==> src/rtl/fetch_pkg.sv <==
// rtl/fetch_pkg.sv - shared types and constants for the instruction fetch stage
package fetch_pkg;

  localparam int unsigned XLEN   = 32;
  localparam int unsigned PC_INC = 4;

  typedef enum logic [1:0] {
    IDLE,
    RUN,
    DRAIN
  } fetch_state_e;

  typedef struct packed {
    logic [XLEN-1:0] pc;
    logic [XLEN-1:0] inst;
  } fetch_entry_t;

endpackage

==> src/rtl/fetch_fifo.sv <==
// rtl/fetch_fifo.sv - DEPTH-entry instruction buffer holding {pc, inst} pairs
module fetch_fifo
  import fetch_pkg::*;
#(
  parameter int unsigned DEPTH = 2
) (
  input  logic                     clk,
  input  logic                     rst,
  input  logic                     push,
  input  logic                     pop,
  input  logic                     clear,
  input  fetch_entry_t             wdata,
  output fetch_entry_t             rdata,
  output logic                     full,
  output logic                     empty,
  output logic [$clog2(DEPTH):0]   count
);

  localparam int unsigned AW = $clog2(DEPTH);
  localparam int unsigned CW = AW + 1;

  fetch_entry_t  mem [DEPTH];
  logic [AW-1:0] wr_ptr;
  logic [AW-1:0] rd_ptr;
  logic          do_push;
  logic          do_pop;

  assign empty   = (count == '0);
  assign full    = (count == CW'(DEPTH));
  assign do_pop  = pop & ~empty;
  assign do_push = push & ~full;
  assign rdata   = mem[rd_ptr];

  always_ff @(posedge clk) begin
    if (do_push && !clear) mem[wr_ptr] <= wdata;
  end

  // Pointers are log2(DEPTH) wide so they wrap naturally at DEPTH.
  always_ff @(posedge clk or negedge rst) begin
    if (!rst) begin
      wr_ptr <= '0;
      rd_ptr <= '0;
      count  <= '0;
    end else if (clear) begin
      wr_ptr <= '0;
      rd_ptr <= '0;
      count  <= '0;
    end else begin
      if (do_push) wr_ptr <= wr_ptr + AW'(1);
      if (do_pop)  rd_ptr <= rd_ptr + AW'(1);
      count <= count + CW'(do_push) - CW'(do_pop);
    end
  end

endmodule

==> src/rtl/fetch_unit.sv <==
// rtl/fetch_unit.sv - PC, imem request FSM and fetch-decode feed; FETCH_STATS_EN adds stat counters
module fetch_unit
  import fetch_pkg::*;
#(
  parameter int unsigned  N        = XLEN,
  parameter int unsigned  DEPTH    = 2,
  parameter logic [N-1:0] RESET_PC = '0,
  parameter logic [N-1:0] NOP      = '0
) (
  input  logic         clk,
  input  logic         rst,
  input  logic         stall_D,
  input  logic         redirect_E,
  input  logic [N-1:0] target_E,
  output logic         imem_req,
  output logic [N-1:0] imem_addr,
  input  logic         imem_ready,
  input  logic         imem_rvalid,
  input  logic [N-1:0] imem_rdata,
  output logic [N-1:0] inst_F,
  output logic [N-1:0] pc_F,
  output logic         flush_F
`ifdef FETCH_STATS_EN
  ,
  output logic [31:0]  stat_fetched,
  output logic [31:0]  stat_stall
`endif
);

  localparam int unsigned CW = $clog2(DEPTH) + 1;

  fetch_state_e  state_q, state_d;
  logic [N-1:0]  pc_q, pc_d;
  logic [N-1:0]  rsp_pc_q, rsp_pc_d;
  logic [N-1:0]  last_pc_q;
  logic [CW-1:0] inflight_q, inflight_d;
  logic [CW-1:0] drop_q, drop_d;
  logic [CW-1:0] count;
  logic          full, empty, hs, push, pop;
  fetch_entry_t  head, push_entry;

  assign hs         = imem_req & imem_ready;
  assign push       = (state_q == RUN) & imem_rvalid & ~redirect_E;
  assign pop        = ~empty & ~stall_D & ~redirect_E;
  assign push_entry = '{pc: rsp_pc_q, inst: imem_rdata};

  fetch_fifo #(.DEPTH(DEPTH)) u_fifo (
    .clk   (clk),
    .rst   (rst),
    .push  (push),
    .pop   (pop),
    .clear (redirect_E),
    .wdata (push_entry),
    .rdata (head),
    .full  (full),
    .empty (empty),
    .count (count)
  );

  assign imem_addr = pc_q;
  assign inst_F    = empty ? NOP : head.inst;
  assign pc_F      = empty ? last_pc_q : head.pc;
  assign flush_F   = empty | redirect_E;

  always_comb begin
    state_d    = state_q;
    pc_d       = pc_q;
    rsp_pc_d   = rsp_pc_q;
    drop_d     = drop_q;
    imem_req   = 1'b0;
    inflight_d = inflight_q + CW'(hs) - CW'(imem_rvalid);
    case (state_q)
      IDLE: state_d = RUN;
      RUN: begin
        // Credit check counts every word that may still land in the buffer.
        imem_req = ~redirect_E & ~full &
                   (({1'b0, inflight_q} + {1'b0, count}) < (CW+1)'(DEPTH));
        if (hs)   pc_d     = pc_q + N'(PC_INC);
        if (push) rsp_pc_d = rsp_pc_q + N'(PC_INC);
      end
      DRAIN: begin
        if (imem_rvalid) drop_d = drop_q - CW'(1);
        if (drop_d == '0) state_d = RUN;
      end
      default: state_d = IDLE;
    endcase
    if (redirect_E) begin
      pc_d     = target_E;
      rsp_pc_d = target_E;
      drop_d   = inflight_d;
      state_d  = (inflight_d != '0) ? DRAIN : RUN;
    end
  end

  always_ff @(posedge clk or negedge rst) begin
    if (!rst) begin
      state_q    <= IDLE;
      pc_q       <= RESET_PC;
      rsp_pc_q   <= RESET_PC;
      last_pc_q  <= '0;
      inflight_q <= '0;
      drop_q     <= '0;
    end else begin
      state_q    <= state_d;
      pc_q       <= pc_d;
      rsp_pc_q   <= rsp_pc_d;
      inflight_q <= inflight_d;
      drop_q     <= drop_d;
      if (pop) last_pc_q <= head.pc;
    end
  end

`ifdef FETCH_STATS_EN
  always_ff @(posedge clk or negedge rst) begin
    if (!rst) begin
      stat_fetched <= '0;
      stat_stall   <= '0;
    end else begin
      if (pop)                  stat_fetched <= stat_fetched + 32'd1;
      if (empty && !redirect_E) stat_stall   <= stat_stall + 32'd1;
    end
  end
`endif

endmodule

==> config.mk <==
export PLATFORM = ihp-sg13g2
export DESIGN_NAME = fetch_unit
export DESIGN_NICKNAME = d
export VERILOG_FILES = /design/src/rtl/fetch_pkg.sv /design/src/rtl/fetch_fifo.sv /design/src/rtl/fetch_unit.sv
export SDC_FILE = /design/constraint.sdc
export NUM_CORES = 1
export LEC_CHECK = 0
export BUFFER_PORTS_ARGS = -buffer_cell sg13g2_buf_4
export CELL_PAD_IN_SITES_DETAIL_PLACEMENT = 0
export CELL_PAD_IN_SITES_GLOBAL_PLACEMENT = 1
export CORE_ASPECT_RATIO = 0.75
export CORE_UTILIZATION = 48
export CTS_BUF_LIST = sg13g2_buf_16
export DETAILED_ROUTE_END_ITERATION = 16
export HOLD_SLACK_MARGIN = 0.03
export PLACE_DENSITY_LB_ADDON = 0.05
export SLEW_MARGIN = 40
export SYNTH_ARGS = -nofsm -noshare
export SYNTH_HDL_FRONTEND = slang
export SYNTH_SLANG_ARGS = --single-unit
==> constraint.sdc <==
create_clock -name clk -period 1.7 [get_ports clk]
set_input_delay 0.085 -clock clk [delete_from_list [all_inputs] [get_ports clk]]
set_output_delay 0.085 -clock clk [all_outputs]
set_load 0.005 [all_outputs]
; ---- Yosys cells after proc, flatten, opt, wreduce, memory -nomap -nowiden
; Memory sizes are Yosys's and may differ from the RTL's.
; Cells that the tools add are included.
[classes]
addsub = 10
n_lt_le_gt_ge = 1
eq_ne = 5
mux = 24
bitwise = 14
reduce_logical = 15
[ops]
columns = op, count
row1 = two-way mux 32 bit, 8
row2 = adder 32 x 3 -> 32 bit (second input constant), 2
row3 = two-way mux 2 bit, 8
row4 = nonzero test 2 bit, 7
row5 = AND 1 bit, 9
row6 = two-way mux 1 bit, 7
row7 = logical NOT 2 bit, 3
row8 = one-hot mux 2 bit (3 select lines), 1
row9 = AND reduction 2 bit, 3
row10 = adder 2 x 1 -> 2 bit, 2
row11 = == test 2 bit (second input constant), 2
row12 = inverter 1 bit, 4
row13 = subtractor 2 x 1 -> 2 bit, 2
row14 = adder 2 x 2 -> 3 bit, 1
row15 = < comparator 3 x 2 -> 1 bit (second input constant), 1
row16 = != test 3 bit (second input constant), 1
row17 = adder 1 bit (second input constant), 2
row18 = == test 2 x 1 -> 1 bit (second input constant), 1
row19 = != test 2 bit (second input constant), 1
row20 = subtractor 2 x 1 -> 2 bit (second input constant), 1
row21 = logical AND 1 bit, 1
row22 = logical NOT 1 bit, 1
row23 = bitwise OR 1 bit, 1
[totals]
ff_bits = 106
ramBits = 128
inputBits = 70
out_inout_bits = 98
wordCells = 79
memories = 1
[memory_table]
columns = name, depth, word_bits, read_ports, rd_clocked_by_memory_dff, write_ports, line_no
row1 = u_fifo.mem, 2, 64, 1, 0, 1, fetch_fifo.sv:22  ; fetch_entry_t mem [DEPTH];

; ---- Longest topological paths before layout
; Gate-level depths: netlist of the first run.
[depth]
word_depth = 11
mapped_depth = 9

; ---- Cells and area by module
; From an unflattened synthesis of the first run, not the netlist that was laid out.
[hier_totals]
hier_cells = 978
hier_area_um2 = 21565.7
[modules_own_cells]
columns = mod, n_inst, cells_per_inst, area_per_inst_um2, seq_area_each_um2
row1 = fetch_fifo, 1, 373, 10897.3, 6466.5
row2 = fetch_unit, 1, 605, 10668.4, 4898.9

; ---- Worst setup path after synthesis of the first run
; No wires, ideal clock.
[synth_path]
kind = flip-flop to flip-flop
startpoint = register rsp_pc_q[15]
endpoint = register rsp_pc_q[31]
arrival_ns = 1.085
path_slack_ns = 0.496
path_stages_with_launch = 8
period_less_slack_ns = 1.204
path_cell_list = dfrbpq_1 -> buf_8 -> nand4_1 -> or3_1 -> buf_4 -> nor4_1 -> xor2_1 -> mux2_1
[synth_via]
elab_chain_len = 4
[synth_rtl]
columns = item, line_no
row1 = "start, declared", fetch_unit.sv:34  ; logic [N-1:0] rsp_pc_q, rsp_pc_d;
row2 = "start signal, assigned", fetch_unit.sv:106  ; rsp_pc_q <= rsp_pc_d;
row3 = adder 32 x 3 -> 32 bit, fetch_unit.sv:79  ; if (push) rsp_pc_d = rsp_pc_q + N'(PC_INC);
row4 = two-way mux 32 bit, fetch_unit.sv:79
row5 = two-way mux 32 bit, fetch_unit.sv:72  ; case (state_q)
row6 = two-way mux 32 bit, fetch_unit.sv:87  ; if (redirect_E) begin
; No other way between the ends. The select of a mux whose other input is x is not followed.
; A chain may end at the register's enable or synchronous reset.

; ---- Final worst setup path of the first run
[layout_path]
startpoint = input port imem_rvalid
endpoint = register rsp_pc_q[31]
[layout_via]
elab_chain_len = 4
[layout_rtl]
columns = item, line_no
row1 = "start, declared", fetch_unit.sv:18  ; input logic imem_rvalid,
row2 = AND 1 bit (2 in series), fetch_unit.sv:43  ; assign push = (state_q == RUN) & imem_rvalid & ~redirect_E;
row3 = nonzero test 2 bit (no line), -
row4 = AND reduction 2 bit (no line), -
; No other way between the ends.

==> impl_metrics.env, run 1 <==
export IMPL_status="finished, final reports clean"
export IMPL_p_per_area_nw_per_um2=713
export IMPL_endpoint_kind="flip-flop"
export IMPL_synthesis_area_sq_um=20800
export IMPL_yosysWarnings=1
export IMPL_cts_buffers=38
export IMPL_fmax_ghz=0.625
export IMPL_gr_usage_all_layers_pct=9.03
export IMPL_ant_nets=0
export IMPL_yosysTopAreaCellShare_pct=54.6
export IMPL_p_leak_nw=1180
export IMPL_cts_root_buf="buf_16"
export IMPL_first_pass_iters=4
export IMPL_drv_fanout=0
export IMPL_synth_most_common_cell="mux2_1"
export IMPL_syn_area_per_cell_sq_um=21.0
export IMPL_synth_seq_cells=232
export IMPL_globalRoutemetal3Util_pct=15.0
export IMPL_area_growth_pct=31.2
export IMPL_std_cell_rows=47
export IMPL_grt_ovfl_total=0
export IMPL_drtIter0Drc=331
export IMPL_grt_busiest_layer="Metal2"
export IMPL_pin_count=168
export IMPL_crit_fanout=8
export IMPL_nNetsFinal=1493
export IMPL_grt_pass1_vias=8976
export IMPL_io_buffers=167
export IMPL_critPathRequiredTime_ns=1.84
export IMPL_arrival_ns=1.74
export IMPL_dieArea_sq_um=59400
export IMPL_skew_ns=0.0108
export IMPL_ir_drop_v=0.0116
export IMPL_grt_pass1_wl_um=62700
export IMPL_hpwlAfterDp_um=30800
export IMPL_ys_top_cells_by_count="mux2_1, dfrbpq_1, nand2_1"
export IMPL_via_count=8089
export IMPL_hold_viol_final=0
export IMPL_fillers=2061
export IMPL_htreeDepth=3
export IMPL_yosysTopAreaCell="dfrbpq_1"
export IMPL_fin_crit_ns=1.60
export IMPL_taps=0
export IMPL_drc=0
export IMPL_fin_cells=1424
export IMPL_place_inst=1317
export IMPL_cts_tree="built"
export IMPL_coreArea_sq_um=42600
export IMPL_clockBufferDepth=3
export IMPL_path_clk_slew_ns=0.02
export IMPL_slew_viol_final=0
export IMPL_wl_metal3_um=18500
export IMPL_ys_types=33
export IMPL_worst_pin_slew_ns=0.284
export IMPL_slew_headroom_pct=88.7
export IMPL_cts_setup_buffers=0
export IMPL_routedWlPerCell_um=28.5
export IMPL_drv_cap=0
export IMPL_setup_violations=0
export IMPL_finalCritPeriodShare_pct=94.1
export IMPL_gp_congestion=0.518
export IMPL_die_w_um=276
export IMPL_synth_area_leaders="dfrbpq_1, mux2_1, nand2_1"
export IMPL_postRouteWirelength_um=40500
export IMPL_drt_metal2_wl_um=21600
export IMPL_final_layout_size_suffix_gt1_share_pct=17.5
export IMPL_rrSetupSlack_ns=0.18
export IMPL_rsz0062_at_grt="no"
export IMPL_clock_sinks=232
export IMPL_route_metal4_wl_um=420
export IMPL_critPathKind="input pin to flip-flop"
export IMPL_grt_use_metal2_pct=21.8
export IMPL_clk_latency_ns=0.26
export IMPL_grt_max_degree=9
export IMPL_synth_ff_type="dfrbpq_1"
export IMPL_synthCells=991
export IMPL_hp_class="input pin to flip-flop"
export IMPL_via_per_inst=5.68
export IMPL_final_setup_tns_ns=0
export IMPL_num_antenna_cells=0
export IMPL_initial_core_util_pct=48.9
export IMPL_yosysSeqAreaShare_pct=54.6
export IMPL_die_height_um=215
export IMPL_antenna_found_initial=0
export IMPL_use_metal4_pct=0.104
export IMPL_worst_setup_path_start_kind="input pin"
==> critical path: stages <==
cell,delay (ns)
dlygate4sd3_1,0.35
buf_4,0.11
nand3b_1,0.26
or4_1,0.28
buf_1,0.18
nor4_1,0.22
xor2_1,0.15
mux2_1,0.10
==> final timing paths <==
kind	start	endpoint	depth (start not counted)
max in group asynchronous	rst	imem_addr[12]	3
worst max register to register	state_q[0]	rsp_pc_q[31]	6
worst max-delay path	imem_rvalid	rsp_pc_q[31]	8
worst min-delay path	target_E[11]	imem_addr[11]	3
min in group asynchronous	rst	rsp_pc_q[21]	2
worst min register to register	last_pc_q[5]	last_pc_q[5]	1
==> final cells by class <==
class / count / area [sq um] / area share [%]
repair buffers: 343 / 4480 / 16.4
clock buffers: 41 / 1860 / 6.80
multi-input cells: 664 / 8610 / 31.5
tie cells: 128 / 929 / 3.40
inverters: 16 / 87.1 / 0.319
flip-flops and latches: 232 / 11400 / 41.6
==> logic make-up (layout without fill, tap and decap cells) <==
family	count (synthesis)	count (layout)	synth area share, %
buf+inv	94	400	4.08
compound gates	100	100	4.54
mux	243	243	21.2
xor+xnor	42	42	2.93
flops	232	232	54.6
simple gates	279	279	12.7
other cells	1	128	0.0348
==> per-layer routing <==
metal	up-vias	share of wire, %
Metal3	75	46
Metal2	3634	53
Metal4	0	1.0
Metal1	4380	-
Metal5	-	0
==> report_power, final <==
group / internal (W) / total (W) / switching (W)
clock network: 0.00351 / 0.00518 / 0.00168
logic: 0.00238 / 0.00370 / 0.00132
registers: 0.00988 / 0.0106 / 0.000706
==> flip-flops by register name (all words and copies together) (netlist names) <==
name,cells
last_pc_q,32
rsp_pc_q,30
u_fifo.wr_ptr,1
u_fifo.count,2
imem_addr,32
u_fifo.mem,128
u_fifo.rd_ptr,1
inflight_q,2
state_q,2
drop_q,2
==> stage by stage <==
step | power [W] | util (%) | hold slack, ns | cell area, sq um | worst slack [ns]
after floorplan | 0.0127 | - | 0.182 | 21800 | 0.496
after global placement | 0.0142 | 57.2 | 0.269 | 24400 | 0.214
after detailed placement | 0.0143 | 57.2 | 0.267 | 24400 | 0.180
after CTS | 0.0196 | 64.0 | 0.0302 | 27300 | 0.0799
after global routing | 0.0202 | 64.1 | 0.0435 | 27300 | 0.00837
final | 0.0195 | 64.1 | 0.0815 | 27300 | 0.100
==> layout by cell type (no fill, tap or decap), drive strengths merged <==
master and n:
nor2b 7, a21o 6, a21oi 43, dlygate4sd3 66
or3 2, nand2b 35, xnor2 26, and2 18
o21ai 43, a221oi 1, nand4 19, nor3 11
nand3b 13, buf 318, xor2 16, mux2 243
or4 2, and3 6, nand3 26, nand2 93
dfrbpq 232, nor2 21, inv 16, tiehi 128
nor4 14, a22oi 7, or2 2, and4 10
==> what timing repair did <==
| action | CTS | global route |
|---|---|---|
| gates resized for setup | 2 | 3 |
| hold buffers | 65 | 1 |
| endpoints found under the hold margin | 110 | 1 |
| endpoints found under the setup margin | 11 | 18 |
Note: power is estimated with default switching activity, not from simulation.
==> inputs of run 2 (changes only) <==
CORE_ASPECT_RATIO = 0.6   (was 0.75)
CORE_UTILIZATION = 49   (was 48)
SYNTH_HIERARCHICAL = 1   (was default)
==> run 2 against run 1 <==
Register-to-register slack got worse by 0.05 ns. Via count rose by 1.5%. Non-clock buffer count rose by 13. Critical path depth fell by 2. Clock skew fell by 0.0016 ns. Die area rose by 1.7%. Final area rose by 1.3%. Highest routed layer unchanged. Critical path type is now flip-flop to flip-flop.
==> impl_metrics.env, run 2 <==
export IMPL_status="finished, final reports clean"
export IMPL_ir_drop_v=0.0132
export IMPL_grt_ovfl_total=0
export IMPL_p_per_area_nw_per_um2=660
export IMPL_switching_share_pct=18.4
export IMPL_fillers=2053
export IMPL_crit_fanout=7
export IMPL_critPathRequiredTime_ns=1.83
export IMPL_drtIter0Drc=258
export IMPL_syn_area_per_cell_sq_um=22.1
export IMPL_routedWlPerCell_um=29.0
export IMPL_largest_reg_flops=128
export IMPL_skew_ns=0.00919
export IMPL_cts_root_buf="buf_16"
export IMPL_p_leak_nw=1170
export IMPL_rr_worst_depth=6
export IMPL_nNetsFinal=1499
export IMPL_comb_power_share_pct=17.2
export IMPL_cts_tree="built"
export IMPL_hpwlAfterDp_um=31600
export IMPL_synth_ff_type="dfrbpq_1"
export IMPL_clockBufferDepth=3
export IMPL_place_area_sq_um=24800
export IMPL_hp_class="input pin to flip-flop"
export IMPL_via_count=8213
export IMPL_drv_cap=0
export IMPL_p_int_w=0.0149
export IMPL_whs_path_depth=3
export IMPL_ff_latch_area_sq_um=11400
export IMPL_slew_headroom_pct=85.5
export IMPL_die_height_um=198
export IMPL_ant_nets=0
export IMPL_final_setup_tns_ns=0
export IMPL_setup_violations=0
export IMPL_gr_usage_all_layers_pct=9.03
export IMPL_htreeDepth=3
export IMPL_path_clk_slew_ns=0.03
export IMPL_seqPwrFrac_pct=54.3
export IMPL_io_buffers=167
export IMPL_die_w_um=306
export IMPL_grt_max_degree=9
export IMPL_first_pass_iters=4
export IMPL_design_power_total_w=0.0183
export IMPL_critPathKind="flip-flop to flip-flop"
export IMPL_final_cell_mix="mux2_1, dfrbpq_1, buf_4"
export IMPL_taps=0
export IMPL_num_antenna_cells=0
export IMPL_p_sw_w=0.00336
export IMPL_cts_buffers=38
export IMPL_fin_crit_ns=1.57
export IMPL_rsz0062_at_grt="no"
export IMPL_fin_cells=1430
export IMPL_layout_commonest_cell="mux2_1"
export IMPL_antenna_found_initial=0
export IMPL_yosysTopAreaCellShare_pct=52.7
export IMPL_drv_fanout=0
export IMPL_postRouteWirelength_um=41500
export IMPL_final_layout_size_suffix_gt1_share_pct=17.5
export IMPL_synthesis_area_sq_um=21600
export IMPL_synthCells=978
export IMPL_worst_pin_slew_ns=0.363
export IMPL_arrival_ns=1.70
export IMPL_clk_latency_ns=0.26
export IMPL_drc=0
export IMPL_initial_core_util_pct=50.3
export IMPL_synth_seq_cells=232
export IMPL_fmax_ghz=0.636
export IMPL_area_growth_pct=28.4
export IMPL_ys_top_cells_by_count="mux2_1, dfrbpq_1, nand2_1"
export IMPL_final_area_sq_um=27700
export IMPL_ys_types=41
export IMPL_multi_input_area_sq_um=8980
export IMPL_yosysSeqAreaShare_pct=52.7
export IMPL_grt_pass1_wl_um=64500
export IMPL_gp_congestion=0.499
export IMPL_slew_viol_final=0
export IMPL_pin_count=168
export IMPL_std_cell_rows=42
export IMPL_yosysWarnings=4
export IMPL_regMostFlops="u_fifo/mem"
export IMPL_finalCritPeriodShare_pct=92.6
export IMPL_endpoint_kind="flip-flop"
export IMPL_grt_pass1_vias=9169
export IMPL_synth_most_common_cell="mux2_1"
export IMPL_coreArea_sq_um=42900
export IMPL_synth_area_leaders="dfrbpq_1, mux2_1, buf_16"
export IMPL_hold_viol_final=0
export IMPL_via_per_inst=5.74
export IMPL_dieArea_sq_um=60400
export IMPL_clock_sinks=232
export IMPL_worst_setup_path_start_kind="flip-flop"
export IMPL_place_inst=1326
export IMPL_yosysTopAreaCell="dfrbpq_1"
export IMPL_power_share_clock_pct=28.5
[run 2: cell type report]
class,instances,area share [%]
Timing Repair Buffer,356,16.0
Tie cell,128,3.35
Clock buffer,41,6.71
Sequential cell,232,41.0
Inverter,20,0.426
Multi-Input combinational cell,653,32.4
[run 2: cell families (layout without fill, tap and decap cells)]
| group | Yosys count | count (layout) | share of synthesized area (%) |
|---|---|---|---|
| AND/OR/NAND/NOR | 261 | 261 | 11.7 |
| AO/OA/AOI/OAI | 64 | 64 | 2.95 |
| buffers and inverters | 92 | 417 | 5.65 |
| multiplexers | 288 | 288 | 24.2 |
| flip-flops | 232 | 232 | 52.7 |
| other | 1 | 128 | 0.0337 |
| XOR/XNOR | 40 | 40 | 2.69 |
[run 2: layer usage]
metal	wire length (um)	vias up	global-route usage (%)
Metal5	0	-	0
Metal4	249	0	0
Metal3	19800	43	15.9
Metal2	21500	3734	20.7
Metal1	-	4436	-
[run 2: worst paths after layout]
| path | start | end | slack [ns] |
|---|---|---|---|
| worst max-delay path | imem_addr[4] | imem_addr[24] | 0.13 |
| worst min-delay path | target_E[20] | imem_addr[20] | 0.06 |
| worst max register to register | imem_addr[4] | imem_addr[24] | 0.13 |
| worst min register to register | u_fifo/mem[0][8] | u_fifo/mem[0][8] | 0.31 |
| max in group asynchronous | rst | imem_addr[17] | 1.05 |
| min in group asynchronous | rst | imem_addr[24] | 0.18 |
[run 2: worst max-delay path, stage by stage, from the launching register on]
cell and delay (ns):
dfrbpq_1 0.22, nand3_1 0.23, or4_2 0.37, buf_2 0.15
nor3_1 0.22, a21o_1 0.17, nand3_1 0.08
[run 2: what timing repair did]
action                     4_1_cts  5_1_grt
setup buffers                    0        2
hold buffers                    61        0
hold endpoints to repair       109        0
resized for setup                0        5
setup endpoints to repair        0       39
[run 2: power groups by stage]
stage / clock network (W) / logic [W] / registers [W]
global route: 0.00545 / 0.00343 / 0.0101
global placement: 0 / 0.00304 / 0.00997
finish: 0.00520 / 0.00315 / 0.00992
detailed placement: 0 / 0.00307 / 0.00999
floorplan: 0 / 0.00207 / 0.00978
CTS: 0.00525 / 0.00318 / 0.00994
[run 2: stage by stage]
stage                     hold slack, ns  setup slack [ns]  utilization (%)
after global placement             0.265             0.102             57.8
after CTS                         0.0356            0.0500             64.5
after global routing              0.0338           0.00223             64.6
final                             0.0628             0.127             64.6
after detailed placement           0.265            0.0602             57.8
after floorplan                    0.138             0.323                -
==> inputs of run 3 (changes only) <==
REMOVE_ABC_BUFFERS = 1   (was default)
==> run 3 against run 2 <==
Clock power barely moved. Critical endpoint is now imem_addr[26]. Setup slack lost 0.015 ns. Sequential cell count unchanged. Largest power group unchanged. Largest cell class unchanged. Global-route usage increased by 0.050 points. Combinational power hardly changed.
==> impl_metrics.env, run 3 (synthesis gave the netlist of run 2 again) <==
export IMPL_status="finished, final reports clean"
export IMPL_fmax_ghz=0.630
export IMPL_p_sw_w=0.00334
export IMPL_endpoint_kind="flip-flop"
export IMPL_crit_fanout=7
export IMPL_hold_viol_final=0
export IMPL_critPathSlowestCell="or4_2"
export IMPL_seqPwrFrac_pct=54.4
export IMPL_cts_root_buf="buf_16"
export IMPL_worst_setup_path_start_kind="flip-flop"
export IMPL_coreArea_sq_um=42900
export IMPL_hpwlAfterDp_um=32200
export IMPL_regMostFlops="u_fifo/mem"
export IMPL_p_per_area_nw_per_um2=659
export IMPL_design_power_total_w=0.0182
export IMPL_path_clk_slew_ns=0.02
export IMPL_clock_sinks=232
export IMPL_layout_commonest_cell="mux2_1"
export IMPL_globalRoutemetal3Util_pct=16.1
export IMPL_rr_worst_depth=6
export IMPL_drc=0
export IMPL_postRouteWirelength_um=42000
export IMPL_via_per_inst=5.77
export IMPL_initial_core_util_pct=50.3
export IMPL_p_int_w=0.0149
export IMPL_worst_pin_slew_ns=0.396
export IMPL_p_leak_nw=1180
export IMPL_final_layout_size_suffix_gt1_share_pct=18.3
export IMPL_path_cells="nand4_1 -> or4_2 -> buf_1 -> nor4_1 -> mux2_1 -> nand2_1"
export IMPL_cts_tree="built"
export IMPL_fin_crit_ns=1.59
export IMPL_die_height_um=198
export IMPL_slew_viol_final=0
export IMPL_taps=0
export IMPL_dieArea_sq_um=60400
export IMPL_via_count=8214
export IMPL_setup_violations=0
export IMPL_place_area_sq_um=24800
export IMPL_area_growth_pct=28.4
export IMPL_grt_max_degree=9
export IMPL_comb_power_share_pct=17.1
export IMPL_crit_path_max_incr_delay_ns=0.35
export IMPL_final_area_sq_um=27700
export IMPL_arrival_ns=1.72
export IMPL_grt_ovfl_total=0
export IMPL_clockBufferDepth=3
export IMPL_ant_nets=0
export IMPL_final_cell_mix="mux2_1, dfrbpq_1, buf_4"
export IMPL_hp_class="input pin to flip-flop"
export IMPL_fin_cells=1423
export IMPL_first_pass_iters=4
export IMPL_grt_pass1_wl_um=64700
export IMPL_skew_ns=0.00845
export IMPL_die_w_um=306
export IMPL_place_inst=1322
export IMPL_pin_count=168
export IMPL_cts_buffers=38
export IMPL_antenna_found_initial=0
export IMPL_finalCritPeriodShare_pct=93.4
export IMPL_num_antenna_cells=0
export IMPL_io_buffers=167
export IMPL_slew_headroom_pct=84.2
export IMPL_utilization_pct=64.6
export IMPL_switching_share_pct=18.3
export IMPL_whs_path_depth=3
export IMPL_largest_reg_flops=128
export IMPL_drtIter0Drc=301
export IMPL_std_cell_rows=42
export IMPL_gr_usage_all_layers_pct=9.08
export IMPL_grt_pass1_vias=9138
export IMPL_routedWlPerCell_um=29.5
export IMPL_use_metal4_pct=0.107
export IMPL_grt_busiest_layer="Metal2"
export IMPL_htreeDepth=3
export IMPL_grt_use_metal2_pct=20.6
export IMPL_critPathKind="flip-flop to flip-flop"
export IMPL_critPathRequiredTime_ns=1.83
export IMPL_clk_latency_ns=0.25
export IMPL_drv_cap=0
export IMPL_drv_fanout=0
export IMPL_holdWs_ns=0.0530
export IMPL_nNetsFinal=1492
export IMPL_gp_congestion=0.475
export IMPL_power_share_clock_pct=28.5
export IMPL_ir_drop_v=0.00924
[run 3: worst paths after layout]
check	from	end	slack [ns]
worst min register to register	u_fifo/mem[1][9]	u_fifo/mem[1][9]	0.31
worst max-delay path	imem_addr[10]	imem_addr[26]	0.11
worst max register to register	imem_addr[10]	imem_addr[26]	0.11
max in group asynchronous	rst	last_pc_q[0]	0.67
worst min-delay path	target_E[23]	rsp_pc_q[23]	0.05
min in group asynchronous	rst	last_pc_q[27]	0.43
[run 3: metrics by stage]
stage,setup WS (ns),TNS [ns]
3_3_place_gp,0.143,0
6_report,0.112,0
2_1_floorplan,-2.02,-296.51
4_1_cts,0.0707,0
3_5_place_dp,0.103,0
5_1_grt,-0.0200,-0.0241
[run 3: worst max-delay path: cells and delay by family (launching register included)]
family	cells	cell delay, ns
AND/OR/NAND/NOR	4	0.86
buffers and inverters	1	0.15
multiplexers	1	0.21
flip-flops	1	0.25
[run 3: cell type report]
type | instances | area [sq um]
inverter | 20 | 118
sequential | 232 | 11400
tie | 128 | 929
clock buffer | 41 | 1860
multi-input combinational | 653 | 8980
timing repair buffer | 349 | 4450
fill | 2013 | 15200
[run 3: power groups by stage]
stage | clock, W | sequential [W] | combinational [W]
final | 0.00520 | 0.00993 | 0.00312
after global routing | 0.00544 | 0.0100 | 0.00340
after CTS | 0.00524 | 0.00994 | 0.00316
after detailed placement | 0 | 0.00999 | 0.00304
after global placement | 0 | 0.00997 | 0.00302
after floorplan | 0 | 0.00979 | 0.00203
[run 3: layer usage]
metal	routed length [um]	vias to the layer above
Metal5	0	-
Metal4	361	0
Metal3	20300	66
Metal2	21300	3738
Metal1	-	4410
[run 3: repair_timing]
| action | CTS | global route |
|---|---|---|
| pin swaps | 0 | 3 |
| hold endpoints to repair | 105 | 0 |
| hold buffers | 59 | 0 |
| setup buffers | 0 | 1 |
| endpoints found under the setup margin | 24 | 46 |
| resized for setup | 3 | 6 |
